==> src/rtl/execute_muldiv_unit.sv <==
// execute_muldiv_unit: iterative RV32M multiply/divide sequencer beside the EX-stage ALU.
//   clk, reset (sync, active-low)
//   start, op[2:0] (funct3), operand_a, operand_b, flush      -> inputs
//   busy (not IDLE), stall (freeze IF/ID/EX), result_valid (1-cycle pulse), result -> outputs
module execute_muldiv_unit #(
   parameter int XLEN         = 32,
   parameter bit FAST_SPECIAL = 1
) (
   input  logic            clk,
   input  logic            reset,
   input  logic            start,
   input  logic [2:0]      op,
   input  logic [XLEN-1:0] operand_a,
   input  logic [XLEN-1:0] operand_b,
   input  logic            flush,
   output logic            busy,
   output logic            stall,
   output logic            result_valid,
   output logic [XLEN-1:0] result
);
   localparam int CW = $clog2(XLEN);
   localparam logic [XLEN-1:0] MIN_VAL = {1'b1, {(XLEN-1){1'b0}}};
   typedef enum logic [2:0] {IDLE, MUL, DIV, FIN, DONE} state_t;
   state_t state, state_n;
   logic [2:0]        op_q;
   logic              neg, neg_r;
   logic [XLEN-1:0]   mag;
   logic [2*XLEN-1:0] acc;
   logic [CW-1:0]     count;
   logic              sa, sb, bz, ovf, special;
   logic [XLEN-1:0]   abs_a, abs_b, spec_res, fin_res, quo, rem;
   logic [XLEN:0]     sum, shifted, diff;
   logic              ge;
   logic [2*XLEN-1:0] mul_next, div_next, prod;

   // operand decode: MULH/DIV/REM are signed on both sides, MULHSU on a only
   always_comb begin
      sa       = (op == 3'd1 || op == 3'd2 || op == 3'd4 || op == 3'd6) && operand_a[XLEN-1];
      sb       = (op == 3'd1 || op == 3'd4 || op == 3'd6) && operand_b[XLEN-1];
      abs_a    = sa ? -operand_a : operand_a;
      abs_b    = sb ? -operand_b : operand_b;
      bz       = operand_b == '0;
      ovf      = !op[0] && operand_a == MIN_VAL && operand_b == '1;
      special  = FAST_SPECIAL && op[2] && (bz || ovf);
      spec_res = bz ? (op[1] ? operand_a : '1) : (op[1] ? '0 : MIN_VAL);
   end

   // acc holds {hi, multiplier} for MUL and {remainder, dividend/quotient} for DIV
   always_comb begin
      sum      = {1'b0, acc[2*XLEN-1:XLEN]} + (acc[0] ? {1'b0, mag} : '0);
      mul_next = {sum, acc[XLEN-1:1]};
      shifted  = acc[2*XLEN-1:XLEN-1];
      ge       = shifted >= {1'b0, mag};
      diff     = shifted - {1'b0, mag};
      div_next = {ge ? diff[XLEN-1:0] : shifted[XLEN-1:0], acc[XLEN-2:0], ge};
      prod     = neg ? -acc : acc;
      quo      = neg ? -acc[XLEN-1:0] : acc[XLEN-1:0];
      rem      = neg_r ? -acc[2*XLEN-1:XLEN] : acc[2*XLEN-1:XLEN];
      fin_res  = op_q[2] ? (op_q[1] ? rem : quo)
                         : (op_q == 3'd0 ? prod[XLEN-1:0] : prod[2*XLEN-1:XLEN]);
   end

   always_ff @(posedge clk) begin
      if (!reset) state <= IDLE;
      else        state <= state_n;
   end

   always_comb begin
      state_n = state;
      case (state)
         IDLE:    if (start) state_n = special ? DONE : (op[2] ? DIV : MUL);
         MUL,
         DIV:     if (count == '0) state_n = FIN;
         FIN:     state_n = DONE;
         default: state_n = IDLE;
      endcase
      if (flush) state_n = IDLE;
   end

   always_comb begin
      busy         = state != IDLE;
      result_valid = state == DONE;
      stall        = (state == IDLE && start && !flush && !special) ||
                     state == MUL || state == DIV || state == FIN;
   end

   always_ff @(posedge clk) begin
      if (!reset) begin
         op_q   <= '0;
         neg    <= 1'b0;
         neg_r  <= 1'b0;
         mag    <= '0;
         acc    <= '0;
         count  <= '0;
         result <= '0;
      end else begin
         case (state)
            IDLE: if (start && !flush) begin
               op_q  <= op;
               // divide-by-zero keeps an all-ones quotient, so no negation there
               neg   <= (sa ^ sb) && (!op[2] || !bz);
               neg_r <= sa;
               mag   <= op[2] ? abs_b : abs_a;
               acc   <= {{XLEN{1'b0}}, op[2] ? abs_a : abs_b};
               count <= CW'(XLEN - 1);
               if (special) result <= spec_res;
            end
            MUL: begin
               acc   <= mul_next;
               count <= count - 1'b1;
            end
            DIV: begin
               acc   <= div_next;
               count <= count - 1'b1;
            end
            FIN: if (!flush) result <= fin_res;
            default: ;
         endcase
      end
   end
endmodule

==> config.mk <==
export PLATFORM = ihp-sg13g2
export DESIGN_NAME = execute_muldiv_unit
export DESIGN_NICKNAME = d
export VERILOG_FILES = /design/src/rtl/execute_muldiv_unit.sv
export SDC_FILE = /design/constraint.sdc
export NUM_CORES = 1
export LEC_CHECK = 0
export BUFFER_PORTS_ARGS = -buffer_cell sg13g2_buf_2
export CORE_ASPECT_RATIO = 1.2
export CORE_MARGIN = 20
export CORE_UTILIZATION = 69
export CTS_CLUSTER_SIZE = 5
export DETAILED_ROUTE_END_ITERATION = 8
export MAX_ROUTING_LAYER = Metal4
export PLACE_DENSITY_LB_ADDON = 0.1
export SKIP_CTS_REPAIR_TIMING = 1
export SLEW_MARGIN = 20
export SYNTH_ARGS = -nofsm -noshare
export SYNTH_HDL_FRONTEND = slang
export SYNTH_SLANG_ARGS = --single-unit
==> constraint.sdc <==
create_clock -name clk -period 4.5 [get_ports clk]
set_input_delay 0.675 -clock clk [delete_from_list [all_inputs] [get_ports clk]]
set_output_delay 0.675 -clock clk [all_outputs]
set_load 0.1 [all_outputs]
# Yosys cells after proc, flatten, opt, wreduce, memory -nomap -nowiden

Cells that the tools add are included.

$add $sub $neg: 8
Order comparisons: 1
Equal/unequal tests: 15
Mux-type cells: 28
Bitwise operators: 2
Reduce and logical (&&, ||, !) cells: 40

Operators with widths:

| operator                                                        | number |
|---|---|
| 32-bit two-way mux                                              | 17 |
| 64-bit case mux with 3 select lines                             | 1 |
| 64-bit two-way mux                                              | 2 |
| 32-bit negator                                                  | 4 |
| 32-bit == test, second input constant                           | 2 |
| 64-bit negator                                                  | 1 |
| 32-bit case mux with 2 select lines                             | 1 |
| 32-bit by 32-bit adder with 33-bit output                       | 1 |
| 33-bit by 32-bit >= comparator with 1-bit output                | 1 |
| 32-bit zero test                                                | 1 |
| 32-bit subtractor                                               | 1 |
| 1-bit logical AND                                               | 10 |
| 1-bit logical OR                                                | 10 |
| 5-bit case mux with 2 select lines                              | 1 |
| 3-bit by 2-bit == test with 1-bit output, second input constant | 3 |
| 3-bit == test, second input constant                            | 3 |
| 3-bit two-way mux                                               | 3 |
| 3-bit case mux with 3 select lines                              | 1 |
| 2-bit AND reduction                                             | 4 |
| 3-bit by 1-bit == test with 1-bit output, second input constant | 2 |
| 3-bit zero test                                                 | 2 |
| 2-bit inequality test, second input constant                    | 3 |
| 3-bit nonzero test                                              | 2 |
| 1-bit zero test                                                 | 5 |
| 10 further kinds                                                | 13 |

Bits in registers: 141
Bits of input ports: 71
Output and inout bits: 35
Word-level logic and storage cells: 102

# Depth between registers and ports, before layout

Gate-level depths: netlist of the first run.

Word-level depth: 10
Mapped depth: 24
Gate-level depth less buffers: 14

# Worst setup path before layout of the first run

No wires, ideal clock.

Path kind: input -> output
From: input operand_b[1]
To: output stall
Arrival time: 3.029 ns
Required time: 3.825 ns
Slack: 0.796 ns
Cell stages on the path: 18
Buffers on the path: 7
Path through: buf_16 or4_1 buf_4 or4_1 buf_4 nor4_2 and4_1 buf_8 nand3_1 buf_4 nor4_2 nand3_1 buf_4 nor3_2 a22oi_1 buf_4 nand2_1 o21ai_1

Cells in the longest elaborated chain, start to end: 9
Elaborated cells on any way between the ends: 10
Those cells by class: eq/ne: 1; reduce/logical: 9

Ends and longest elaborated chain:

| item                            | line | text |
|---|---|---|
| start, declared                 | 14   | `input logic [XLEN-1:0] operand_b,` |
| 32-bit == test                  | 43   | `ovf = !op[0] && operand_a == MIN_VAL && operand_b == '1;` |
| 1-bit logical AND               | 43   |  |
| 1-bit logical OR *              | 44   | `special = FAST_SPECIAL && op[2] && (bz \|\| ovf);` |
| 1-bit logical AND *             | 44   |  |
| 1-bit zero test *               | 83   | `stall = (state == IDLE && start && !flush && !special) \|\|` |
| 1-bit logical AND *             | 83   |  |
| 1-bit logical OR *              | 83   |  |
| 1-bit logical OR * (2 in a row) | 84   | `state == MUL \|\| state == DIV \|\| state == FIN;` |
| end, declared                   | 17   | `output logic stall,` |

Mark *: on every way between the ends. The rest lies on a longest branch, timed or not.

# Worst setup path in the final report of the first run

From: input operand_b[0]
To: output stall

The elaborated chain is that of the path after synthesis.

==> results.json, run 1 <==
{
  "rr_worst_depth": 16,
  "crit_buf_inv": 2,
  "hold_viol": 0,
  "wl_metal3_microns": 34090,
  "rsz0062_at_grt": "false",
  "tapCellCount": 0,
  "fp.dieH_microns": 265.7,
  "cts_tree": "built",
  "final-setup-viol-count": 0,
  "crit_fanout": 7,
  "clockBufferDepth": 3,
  "yosysWarnings": 1,
  "dpl_cell_area_sq_um": 29930,
  "track_usage_pct": 22.77,
  "wl_metal4_microns": 8443,
  "final_layout_size_suffix_gt1_share_pct": 6.485,
  "ios": 106,
  "p_int_w": 0.003344,
  "clock-sinks": 141,
  "antenna_cells": 0,
  "clockPowerShare_pct": 33.0,
  "tns_ns": 0,
  "syn_inst": 2496,
  "tightest_slew_ns": 0.4507,
  "antenna_left": 0,
  "critical_path.startpoint": "operand_b[0]",
  "finalCritPeriodShare_pct": 85.04,
  "status": "complete, but fails checks",
  "slowest_stage": "nand3_1",
  "worstReg2RegEnd": "acc[40]$_SDFFE_PN0P_",
  "synth_seq_area_share_pct": 23.57,
  "seqPwrFrac_pct": 39.5,
  "row_count": 59,
  "grt_start_max_net_pins": 17,
  "netlist.area_leader.share_pct": 23.57,
  "clkTransAtPathRegs_ns": 0.03,
  "pre_cts_ws_ns": 0.7697,
  "worstPathArrival_ns": 3.15,
  "cp-start-kind": "input port",
  "metal2Wirelength_microns": 33860,
  "p_per_area_nw_per_um2": 152.7,
  "gr-max-usage-layer": "Metal2",
  "grt_pass1_wl_microns": 115800,
  "htreeDepth": 5,
  "rr_startpoint": "acc[31]$_SDFFE_PN0P_",
  "fanout_violations": 1,
  "relSlewSlack_pct": 82.03,
  "path_depth": 13,
  "grtUsagemetal4_pct": 1.802,
  "first_global_vias": 17007,
  "endpoint_kind": "output pin",
  "die_x_microns": 228.1,
  "place_hpwl_microns": 61250,
  "totalWireLength_microns": 76390,
  "area_growth_pct": 7.517,
  "swShare_pct": 30.48,
  "start_util_pct": 70.01,
  "crit_required_ns": 3.83,
  "combinationalPowerShare_pct": 27.5,
  "yosys.cell_types.count": 38,
  "first_pass_iters": 5,
  "grt_util_metal2_pct": 40.09,
  "max_clock_freq_mhz": 261.3,
  "grt_util_metal3_pct": 25.62,
  "post_synth.cell_area_avg_sq_um": 11.74,
  "io_buffers": 105,
  "endpoint": "stall",
  "drv_slew": 0,
  "core_sq_um": 41860,
  "cpPeakStageDelay_ns": 0.26,
  "drt-initial-drc-count": 1738,
  "vdd_drop_max_mv": 3.573,
  "clockRootBuffer": "buf_8",
  "violations": "max-fanout violations",
  "cap_violations": 0,
  "fin_area_sq_um": 31510,
  "crit_family": "simple AND/OR/NAND/NOR gates",
  "drc": 0,
  "antenna_found_initial": 0,
  "gp_congestion": 0.7521,
  "power_leakage_nw": 806.5,
  "worstPathCellList": "buf_2 > or4_1 > or4_1 > nor4_2 > and4_1 > nand3_1 > nor4_2 > nand3_1 > nor3_2 > a22oi_1 > nand2_1 > o21ai_1 > buf_2",
  "yosys-top-cells-area": "dfrbpq_1 24%, o21ai_1 10%, xnor2_1 8.3%",
  "fin_ws_ns": 0.6733,
  "nets": 2743,
  "yosys.area.top_type": "dfrbpq_1",
  "grt-ovfl-total": 0,
  "fin_worst_skew_ns": 0.01429,
  "hold_class": "reg2reg",
  "r2r_slack_ns": 1.00,
  "die-area_sq_um": 60620,
  "numCtsBuffers": 49,
  "wire_per_inst_microns": 28.47,
  "clk_latency_ns": 0.38,
  "ys.flop_type": "dfrbpq_1",
  "viasPerCell": 6.943,
  "ys_ff_latch": 141,
  "min_period_ns": 3.827,
  "vias": 18628,
  "switching_power_w": 0.001466,
  "worstSetupPathType": "in2out",
  "synthesis.area_sq_um": 29300
}
==> layout make-up <==
| type | count | area, sq um |
|---|---|---|
| sequential | 141 | 6907 |
| inverter | 82 | 446.3 |
| clock buffer | 49 | 1504 |
| tie | 141 | 1023 |
| clock inverter | 13 | 70.76 |
| timing repair buffer | 323 | 2535 |
| multi-input combinational | 1934 | 19020 |
| fill | 2013 | 10350 |
==> per-layer routing <==
layer / up-vias / part of all wire, %
Metal5: - / 0
Metal4: 0 / 11
Metal3: 1286 / 45
Metal2: 8555 / 44
Metal1: 8787 / -
==> flip-flops by register name, summed over array words and instances, names as in the netlist <==
signal and count:
acc 64, mag 32, result 32, count 5, op_q 3, state 3
neg 1, neg_r 1
==> stage by stage <==
step | hold WS [ns] | power, W | cells | utilization (%)
2_1_floorplan | 0.2765 | 0.002904 | 2636 | -
3_3_place_gp | 0.2724 | 0.003150 | 2621 | 71.51
3_5_place_dp | 0.2772 | 0.003182 | 2621 | 71.51
4_1_cts | 0.2844 | 0.004760 | 2683 | 75.27
5_1_grt | 0.2971 | 0.004986 | 2683 | 75.27
6_report | 0.2843 | 0.004812 | 2683 | 75.27
==> kinds of logic after synthesis <==
| kind of cell | synth area share, % |
|---|---|
| compound gates | 24.27 |
| xor+xnor | 11.25 |
| buf+inv | 11.50 |
| flops | 23.57 |
| mux | 0.4397 |
| other cells | 0.02477 |
| simple gates | 28.95 |
==> power by group through the flow <==
| stage | Combinational [W] | Clock [W] | Sequential (W) |
|---|---|---|---|
| finish | 0.00132 | 0.00159 | 0.00190 |
| global route | 0.00144 | 0.00164 | 0.00191 |
| CTS | 0.00128 | 0.00158 | 0.00190 |
| detailed placement | 0.00127 | 0 | 0.00191 |
| global placement | 0.00124 | 0 | 0.00191 |
| floorplan | 0.00106 | 0 | 0.00184 |
==> cell usage after synthesis (69+ instances only) <==
library cell,count
a21oi_1,195
nand2b_1,77
o21ai_1,331
nand3_1,69
a221oi_1,86
inv_1,82
xnor2_1,168
dfrbpq_1,141
a22oi_1,70
buf_1,274
nand2_1,275
nor2_1,271
==> cell usage in the layout, fill, tap and decap left out, drive strengths merged, types with 70 or more instances in the layout <==
cell	instances
o21ai	331
nor2	274
buf	372
tiehi	141
dfrbpq	141
nand2	277
a221oi	86
nand2b	78
xnor2	168
inv	95
a22oi	70
a21oi	195
==> worst register-to-register path: cells and delay by family, from the launching register on <==
family                 cells  stage delay, ns
AO/OA/AOI/OAI             10            1.99
XOR/XNOR                   1            0.14
buffers and inverters      2            0.39
flip-flops                 1            0.34
AND/OR/NAND/NOR            3            0.53
==> worst min-delay path by stage <==
stage / slack [ns] / to / cells past startpoint / startpoint
2_1_floorplan: 0.28 / mag[22]$_SDFFE_PN0P_ / 2 / mag[22]$_SDFFE_PN0P_
3_3_place_gp: 0.27 / result[28]$_SDFFE_PN0P_ / 2 / result[28]$_SDFFE_PN0P_
3_5_place_dp: 0.28 / result[6]$_SDFFE_PN0P_ / 2 / result[6]$_SDFFE_PN0P_
4_1_cts: 0.28 / result[6]$_SDFFE_PN0P_ / 2 / result[6]$_SDFFE_PN0P_
5_1_grt: 0.30 / result[5]$_SDFFE_PN0P_ / 2 / result[5]$_SDFFE_PN0P_
6_report: 0.28 / result[4]$_SDFFE_PN0P_ / 2 / result[4]$_SDFFE_PN0P_
Note: power is estimated with default switching activity, not from simulation.
==> run 2, diff against run 1 <==
Settings changed: BUFFER_PORTS_ARGS -buffer_cell sg13g2_buf_2 to not set, CORE_UTILIZATION 69 to 70, DONT_BUFFER_PORTS set to 1.
==> results.json, run 2 (synthesis gave the netlist of run 1 again) <==
{
  "seqPwrFrac_pct": 40.2,
  "track_usage_pct": 22.61,
  "totalWireLength_microns": 75140,
  "swShare_pct": 29.86,
  "status": "complete, but fails checks",
  "die_x_microns": 226.8,
  "crit_required_ns": 3.83,
  "layout_commonest_cell": "o21ai_1",
  "antenna_cells": 0,
  "p_int_w": 0.003323,
  "p_per_area_nw_per_um2": 156.1,
  "hold_class": "reg2reg",
  "hold_ws_ns": 0.3050,
  "cts_tree": "built",
  "rr_startpoint": "acc[36]$_SDFFE_PN0P_",
  "vias": 18155,
  "wire_per_inst_microns": 29.46,
  "clockPowerShare_pct": 33.3,
  "relSlewSlack_pct": 75.84,
  "nets": 2611,
  "critical_path.startpoint": "operand_b[1]",
  "drt-initial-drc-count": 1657,
  "clk_latency_ns": 0.39,
  "grt_start_max_net_pins": 99,
  "mostFrequentLayoutCells": "331 x o21ai_1, 275 x nand2_1, 271 x nor2_1, 195 x a21oi_1, 191 x buf_1",
  "fanout_violations": 1,
  "cap_violations": 0,
  "tapCellCount": 0,
  "dpl_cell_area_sq_um": 28780,
  "htreeDepth": 5,
  "rr_worst_depth": 17,
  "vdd_drop_max_mv": 5.624,
  "worstPathArrival_ns": 3.11,
  "largest_reg_flops": 64,
  "grt_pass1_wl_microns": 114500,
  "grt-ovfl-total": 0,
  "drc": 0,
  "hold_viol": 0,
  "largest_register": "acc",
  "r2r_slack_ns": 1.04,
  "clockRootBuffer": "buf_8",
  "first_global_vias": 16595,
  "max_clock_freq_mhz": 264.1,
  "die-area_sq_um": 59900,
  "viasPerCell": 7.117,
  "gp_congestion": 0.7637,
  "row_count": 58,
  "metal2Wirelength_microns": 32370,
  "place_inst": 2489,
  "drv_slew": 0,
  "switching_power_w": 0.001415,
  "final_layout_size_suffix_gt1_share_pct": 2.705,
  "fp.dieH_microns": 264.1,
  "combinationalPowerShare_pct": 26.4,
  "endpoint": "stall",
  "tns_ns": 0,
  "core_sq_um": 40830,
  "io_buffers": 0,
  "ios": 106,
  "first_pass_iters": 5,
  "wl_metal3_microns": 33980,
  "place_hpwl_microns": 59850,
  "rsz0062_at_grt": "false",
  "n_fill_cell": 2022,
  "clock-sinks": 141,
  "power_leakage_nw": 795.2,
  "utilization_pct": 74.35,
  "antenna_found_initial": 0,
  "fin_cells": 2551,
  "min_period_ns": 3.786,
  "endpoint_kind": "output pin",
  "numCtsBuffers": 49,
  "finalCritPeriodShare_pct": 84.13,
  "cp-start-kind": "input port",
  "violations": "max-fanout violations",
  "worstSetupPathType": "in2out",
  "top_regs": "acc: 64 flops, mag: 32 flops, result: 32 flops",
  "fin_area_sq_um": 30360,
  "final-setup-viol-count": 0,
  "clockBufferDepth": 3,
  "wl_metal4_microns": 8788,
  "crit_fanout": 6,
  "tightest_slew_ns": 0.6058,
  "fin_worst_skew_ns": 0.02355,
  "area_growth_pct": 3.597,
  "worstReg2RegEnd": "acc[40]$_SDFFE_PN0P_",
  "start_util_pct": 71.77,
  "clkTransAtPathRegs_ns": 0.03,
  "antenna_left": 0
}
==> run 2: cell types whose count changed in the layout (fill, tap and decap cells not counted) <==
cell | previous run | this run
buf_1 | 218 | 191
buf_2 | 105 | 0
==> run 2: per-layer routing <==
metal / global-route usage (%) / up-vias / part of all wire, %
Metal2: 39.23 / 8346 / 43
Metal3: 25.76 / 1309 / 45
Metal5: - / - / 0
Metal4: 1.927 / 0 / 12
Metal1: - / 8500 / -
==> run 2: worst min-delay path by stage <==
| stage | startpoint | end | slack, ns | cells past startpoint |
|---|---|---|---|---|
| final | mag[19]$_SDFFE_PN0P_ | mag[19]$_SDFFE_PN0P_ | 0.30 | 2 |
| after CTS | mag[19]$_SDFFE_PN0P_ | mag[19]$_SDFFE_PN0P_ | 0.30 | 2 |
| after global placement | count[4]$_SDFFE_PN0P_ | count[4]$_SDFFE_PN0P_ | 0.29 | 2 |
| after global routing | mag[19]$_SDFFE_PN0P_ | mag[19]$_SDFFE_PN0P_ | 0.33 | 2 |
| after floorplan | mag[22]$_SDFFE_PN0P_ | mag[22]$_SDFFE_PN0P_ | 0.28 | 2 |
| after detailed placement | mag[19]$_SDFFE_PN0P_ | mag[19]$_SDFFE_PN0P_ | 0.30 | 2 |
==> run 2: cell type report <==
cell class | instances | area (sq um) | area share [%]
clock buffers | 49 | 1504 | 4.955
clock inverters | 13 | 70.76 | 0.2331
inverters | 82 | 446.3 | 1.470
multi-input cells | 1934 | 19020 | 62.65
flip-flops and latches | 141 | 6907 | 22.75
tie cells | 141 | 1023 | 3.371
repair buffers | 191 | 1386 | 4.566
==> run 2: power groups by stage <==
stage / sequential, W / combinational (W) / clock (W)
after floorplan: 0.00184 / 0.00106 / 0
after global placement: 0.00191 / 0.00117 / 0
after detailed placement: 0.00192 / 0.00120 / 0
after CTS: 0.00190 / 0.00122 / 0.00157
after global routing: 0.00191 / 0.00137 / 0.00163
final: 0.00191 / 0.00125 / 0.00158
==> run 2: worst max-delay path, cell delays in order <==
cell and delay (ns):
or4_1 0.22, or4_1 0.24, nor4_2 0.20, and4_1 0.24
nand3_1 0.21, nor4_2 0.21, nand3_1 0.22, nor3_2 0.22
a22oi_1 0.20, nand2_1 0.08, o21ai_1 0.07, buf_1 0.31
==> run 2: through the flow <==
stage / power, W / setup slack [ns]
6_report: 0.004739 / 0.7140
5_1_grt: 0.004914 / 0.5276
4_1_cts: 0.004685 / 0.7735
3_5_place_dp: 0.003118 / 0.7752
3_3_place_gp: 0.003086 / 0.8872
2_1_floorplan: 0.002904 / 0.7964
==> run 3, diff against run 2 <==
Settings changed: ABC_AREA set to 1, CORE_UTILIZATION 70 to 60.
Clock period 4.5 ns to 3.4 ns, I/O delays scaled along.
==> results.json, run 3 <==
{
  "status": "complete, but fails checks",
  "violations": "max-fanout violations, negative setup slack",
  "core_sq_um": 44940,
  "first_global_vias": 16431,
  "synthesis.area_sq_um": 27470,
  "rsz0062_at_grt": "true",
  "top_regs": "acc: 64 flops, mag: 32 flops, result: 32 flops",
  "yosys-top-cells-count": "334 x a21oi_1, 274 x nor2_1, 266 x nand2_1",
  "clock-sinks": 141,
  "crit_top_cell": "buf_1",
  "crit_fanout": 2,
  "grt_pass1_wl_microns": 113300,
  "final_layout_size_suffix_gt1_share_pct": 11.95,
  "numCtsBuffers": 49,
  "fin_ws_ns": -0.2459,
  "clockRootBuffer": "buf_8",
  "cpPeakStageDelay_ns": 0.14,
  "synth_seq_area_share_pct": 25.14,
  "drv_slew": 0,
  "grt_start_max_net_pins": 55,
  "row_count": 61,
  "wire_per_inst_microns": 28.29,
  "totalWireLength_microns": 79570,
  "ys.flop_type": "dfrbpq_1",
  "clkTransAtPathRegs_ns": 0.03,
  "hold_viol": 0,
  "antenna_found_initial": 0,
  "nets": 2872,
  "largest_reg_flops": 64,
  "worstPathArrival_ns": 3.87,
  "yosys-top-cells-area": "dfrbpq_1 25%, a21oi_1 11%, nor2_1 7.2%",
  "finalCritPeriodShare_pct": 107.2,
  "gp_congestion": 0.7267,
  "crit_required_ns": 3.63,
  "die-area_sq_um": 64580,
  "grt-ovfl-total": 0,
  "final-setup-viol-count": 15,
  "area_growth_pct": 17.38,
  "fanout_violations": 1,
  "drt-initial-drc-count": 1645,
  "start_util_pct": 61.14,
  "viasPerCell": 6.519,
  "cts_tree": "built",
  "clk_latency_ns": 0.38,
  "syn_inst": 2388,
  "largest_register": "acc",
  "first_pass_iters": 5,
  "cap_violations": 0,
  "r2r_slack_ns": -0.21,
  "min_period_ns": 3.646,
  "fin_worst_skew_ns": 0.009890,
  "fin_cells": 2812,
  "htreeDepth": 5,
  "layout_commonest_cell": "buf_1",
  "antenna_left": 0,
  "worstSetupPathType": "in2reg",
  "cp-start-kind": "input port",
  "relSlewSlack_pct": 65.97,
  "track_usage_pct": 20.98,
  "ios": 106,
  "ys_ff_latch": 141,
  "die_x_microns": 235.3,
  "power_leakage_nw": 969.7,
  "hold_ws_ns": 0.2414,
  "vdd_drop_max_mv": 8.836,
  "fp.dieH_microns": 274.4,
  "drc": 0,
  "yosysWarnings": 1,
  "slowest_stage": "or2_1",
  "clockBufferDepth": 3,
  "endpoint_kind": "flop",
  "post_synth.cell_area_avg_sq_um": 11.50,
  "n_fill_cell": 2269,
  "yosys.cell_types.count": 35,
  "place_inst": 2599,
  "yosys.area.top_type": "dfrbpq_1",
  "io_buffers": 0,
  "antenna_cells": 0,
  "hold_class": "in2reg",
  "synth.most_common_cell": "a21oi_1",
  "tightest_slew_ns": 0.8533,
  "total_power_w": 0.006965,
  "tapCellCount": 0,
  "place_hpwl_microns": 62350,
  "netlist.area_leader.share_pct": 25.14,
  "p_per_area_nw_per_um2": 216.0,
  "max_clock_freq_mhz": 274.3,
  "mostFrequentLayoutCells": "380 x buf_1, 285 x a21oi_1, 267 x nor2_1, 232 x inv_1, 232 x nand2_1",
  "vias": 18332
}
==> run 3: routing by layer <==
layer	routed length [microns]	GRT usage [%]	up-vias	part of all wire, %
Metal5	0	-	-	0
Metal1	-	-	8744	-
Metal2	34940	35.58	8352	44
Metal3	34230	23.95	1236	43
Metal4	10400	2.678	0	13
==> run 3: cell families after synthesis <==
logic type | share of synthesized area, %
other cells | 0.02642
flops | 25.14
xor+xnor | 7.556
buf+inv | 13.27
compound gates | 24.32
simple gates | 29.68
==> run 3: report_power, final <==
part	switching (W)	internal, W	total, W
Clock	0.000674	0.00141	0.00208
Combinational	0.00135	0.000936	0.00228
Sequential	0.000156	0.00244	0.00260
Total	0.00218	0.00478	0.00696
==> run 3: path summary, 6_finish.rpt <==
kind,startpoint,end,cells past startpoint
setup / recovery,operand_b[2],acc[15]$_SDFFE_PN0P_,45
hold / removal,reset,acc[29]$_SDFFE_PN0P_,2
setup reg to reg,acc[0]$_SDFFE_PN0P_,acc[33]$_SDFFE_PN0P_,42
hold reg to reg,count[2]$_SDFFE_PN0P_,count[2]$_SDFFE_PN0P_,2
==> run 3: critical path: cells and delay by family <==
kind,cells,cell delay (ns)
xor+xnor,1,0.13
compound gates,1,0.14
simple gates,14,1.12
buf+inv,29,2.01
==> run 3: cell type report <==
type | instances | area, sq um | area share (%)
tie cells | 141 | 1023 | 3.174
repair buffers | 425 | 3832 | 11.88
clock buffers | 49 | 1504 | 4.665
inverters | 257 | 1544 | 4.788
multi-input cells | 1786 | 17350 | 53.81
flip-flops and latches | 141 | 6918 | 21.46
clock inverters | 13 | 70.76 | 0.2194
==> run 3: stage by stage <==
stage          setup WS, ns  utilization, %  setup TNS [ns]  area (sq um)
2_1_floorplan       -0.1999               -         -0.1999         28490
3_3_place_gp       -0.05149           63.47         -0.7433         28520
3_5_place_dp        -0.1545           63.47          -3.790         28520
4_1_cts             -0.1185           66.97         -0.1185         30090
5_1_grt             -0.4610           71.76          -13.84         32250
6_report            -0.2459           71.76          -1.221         32250
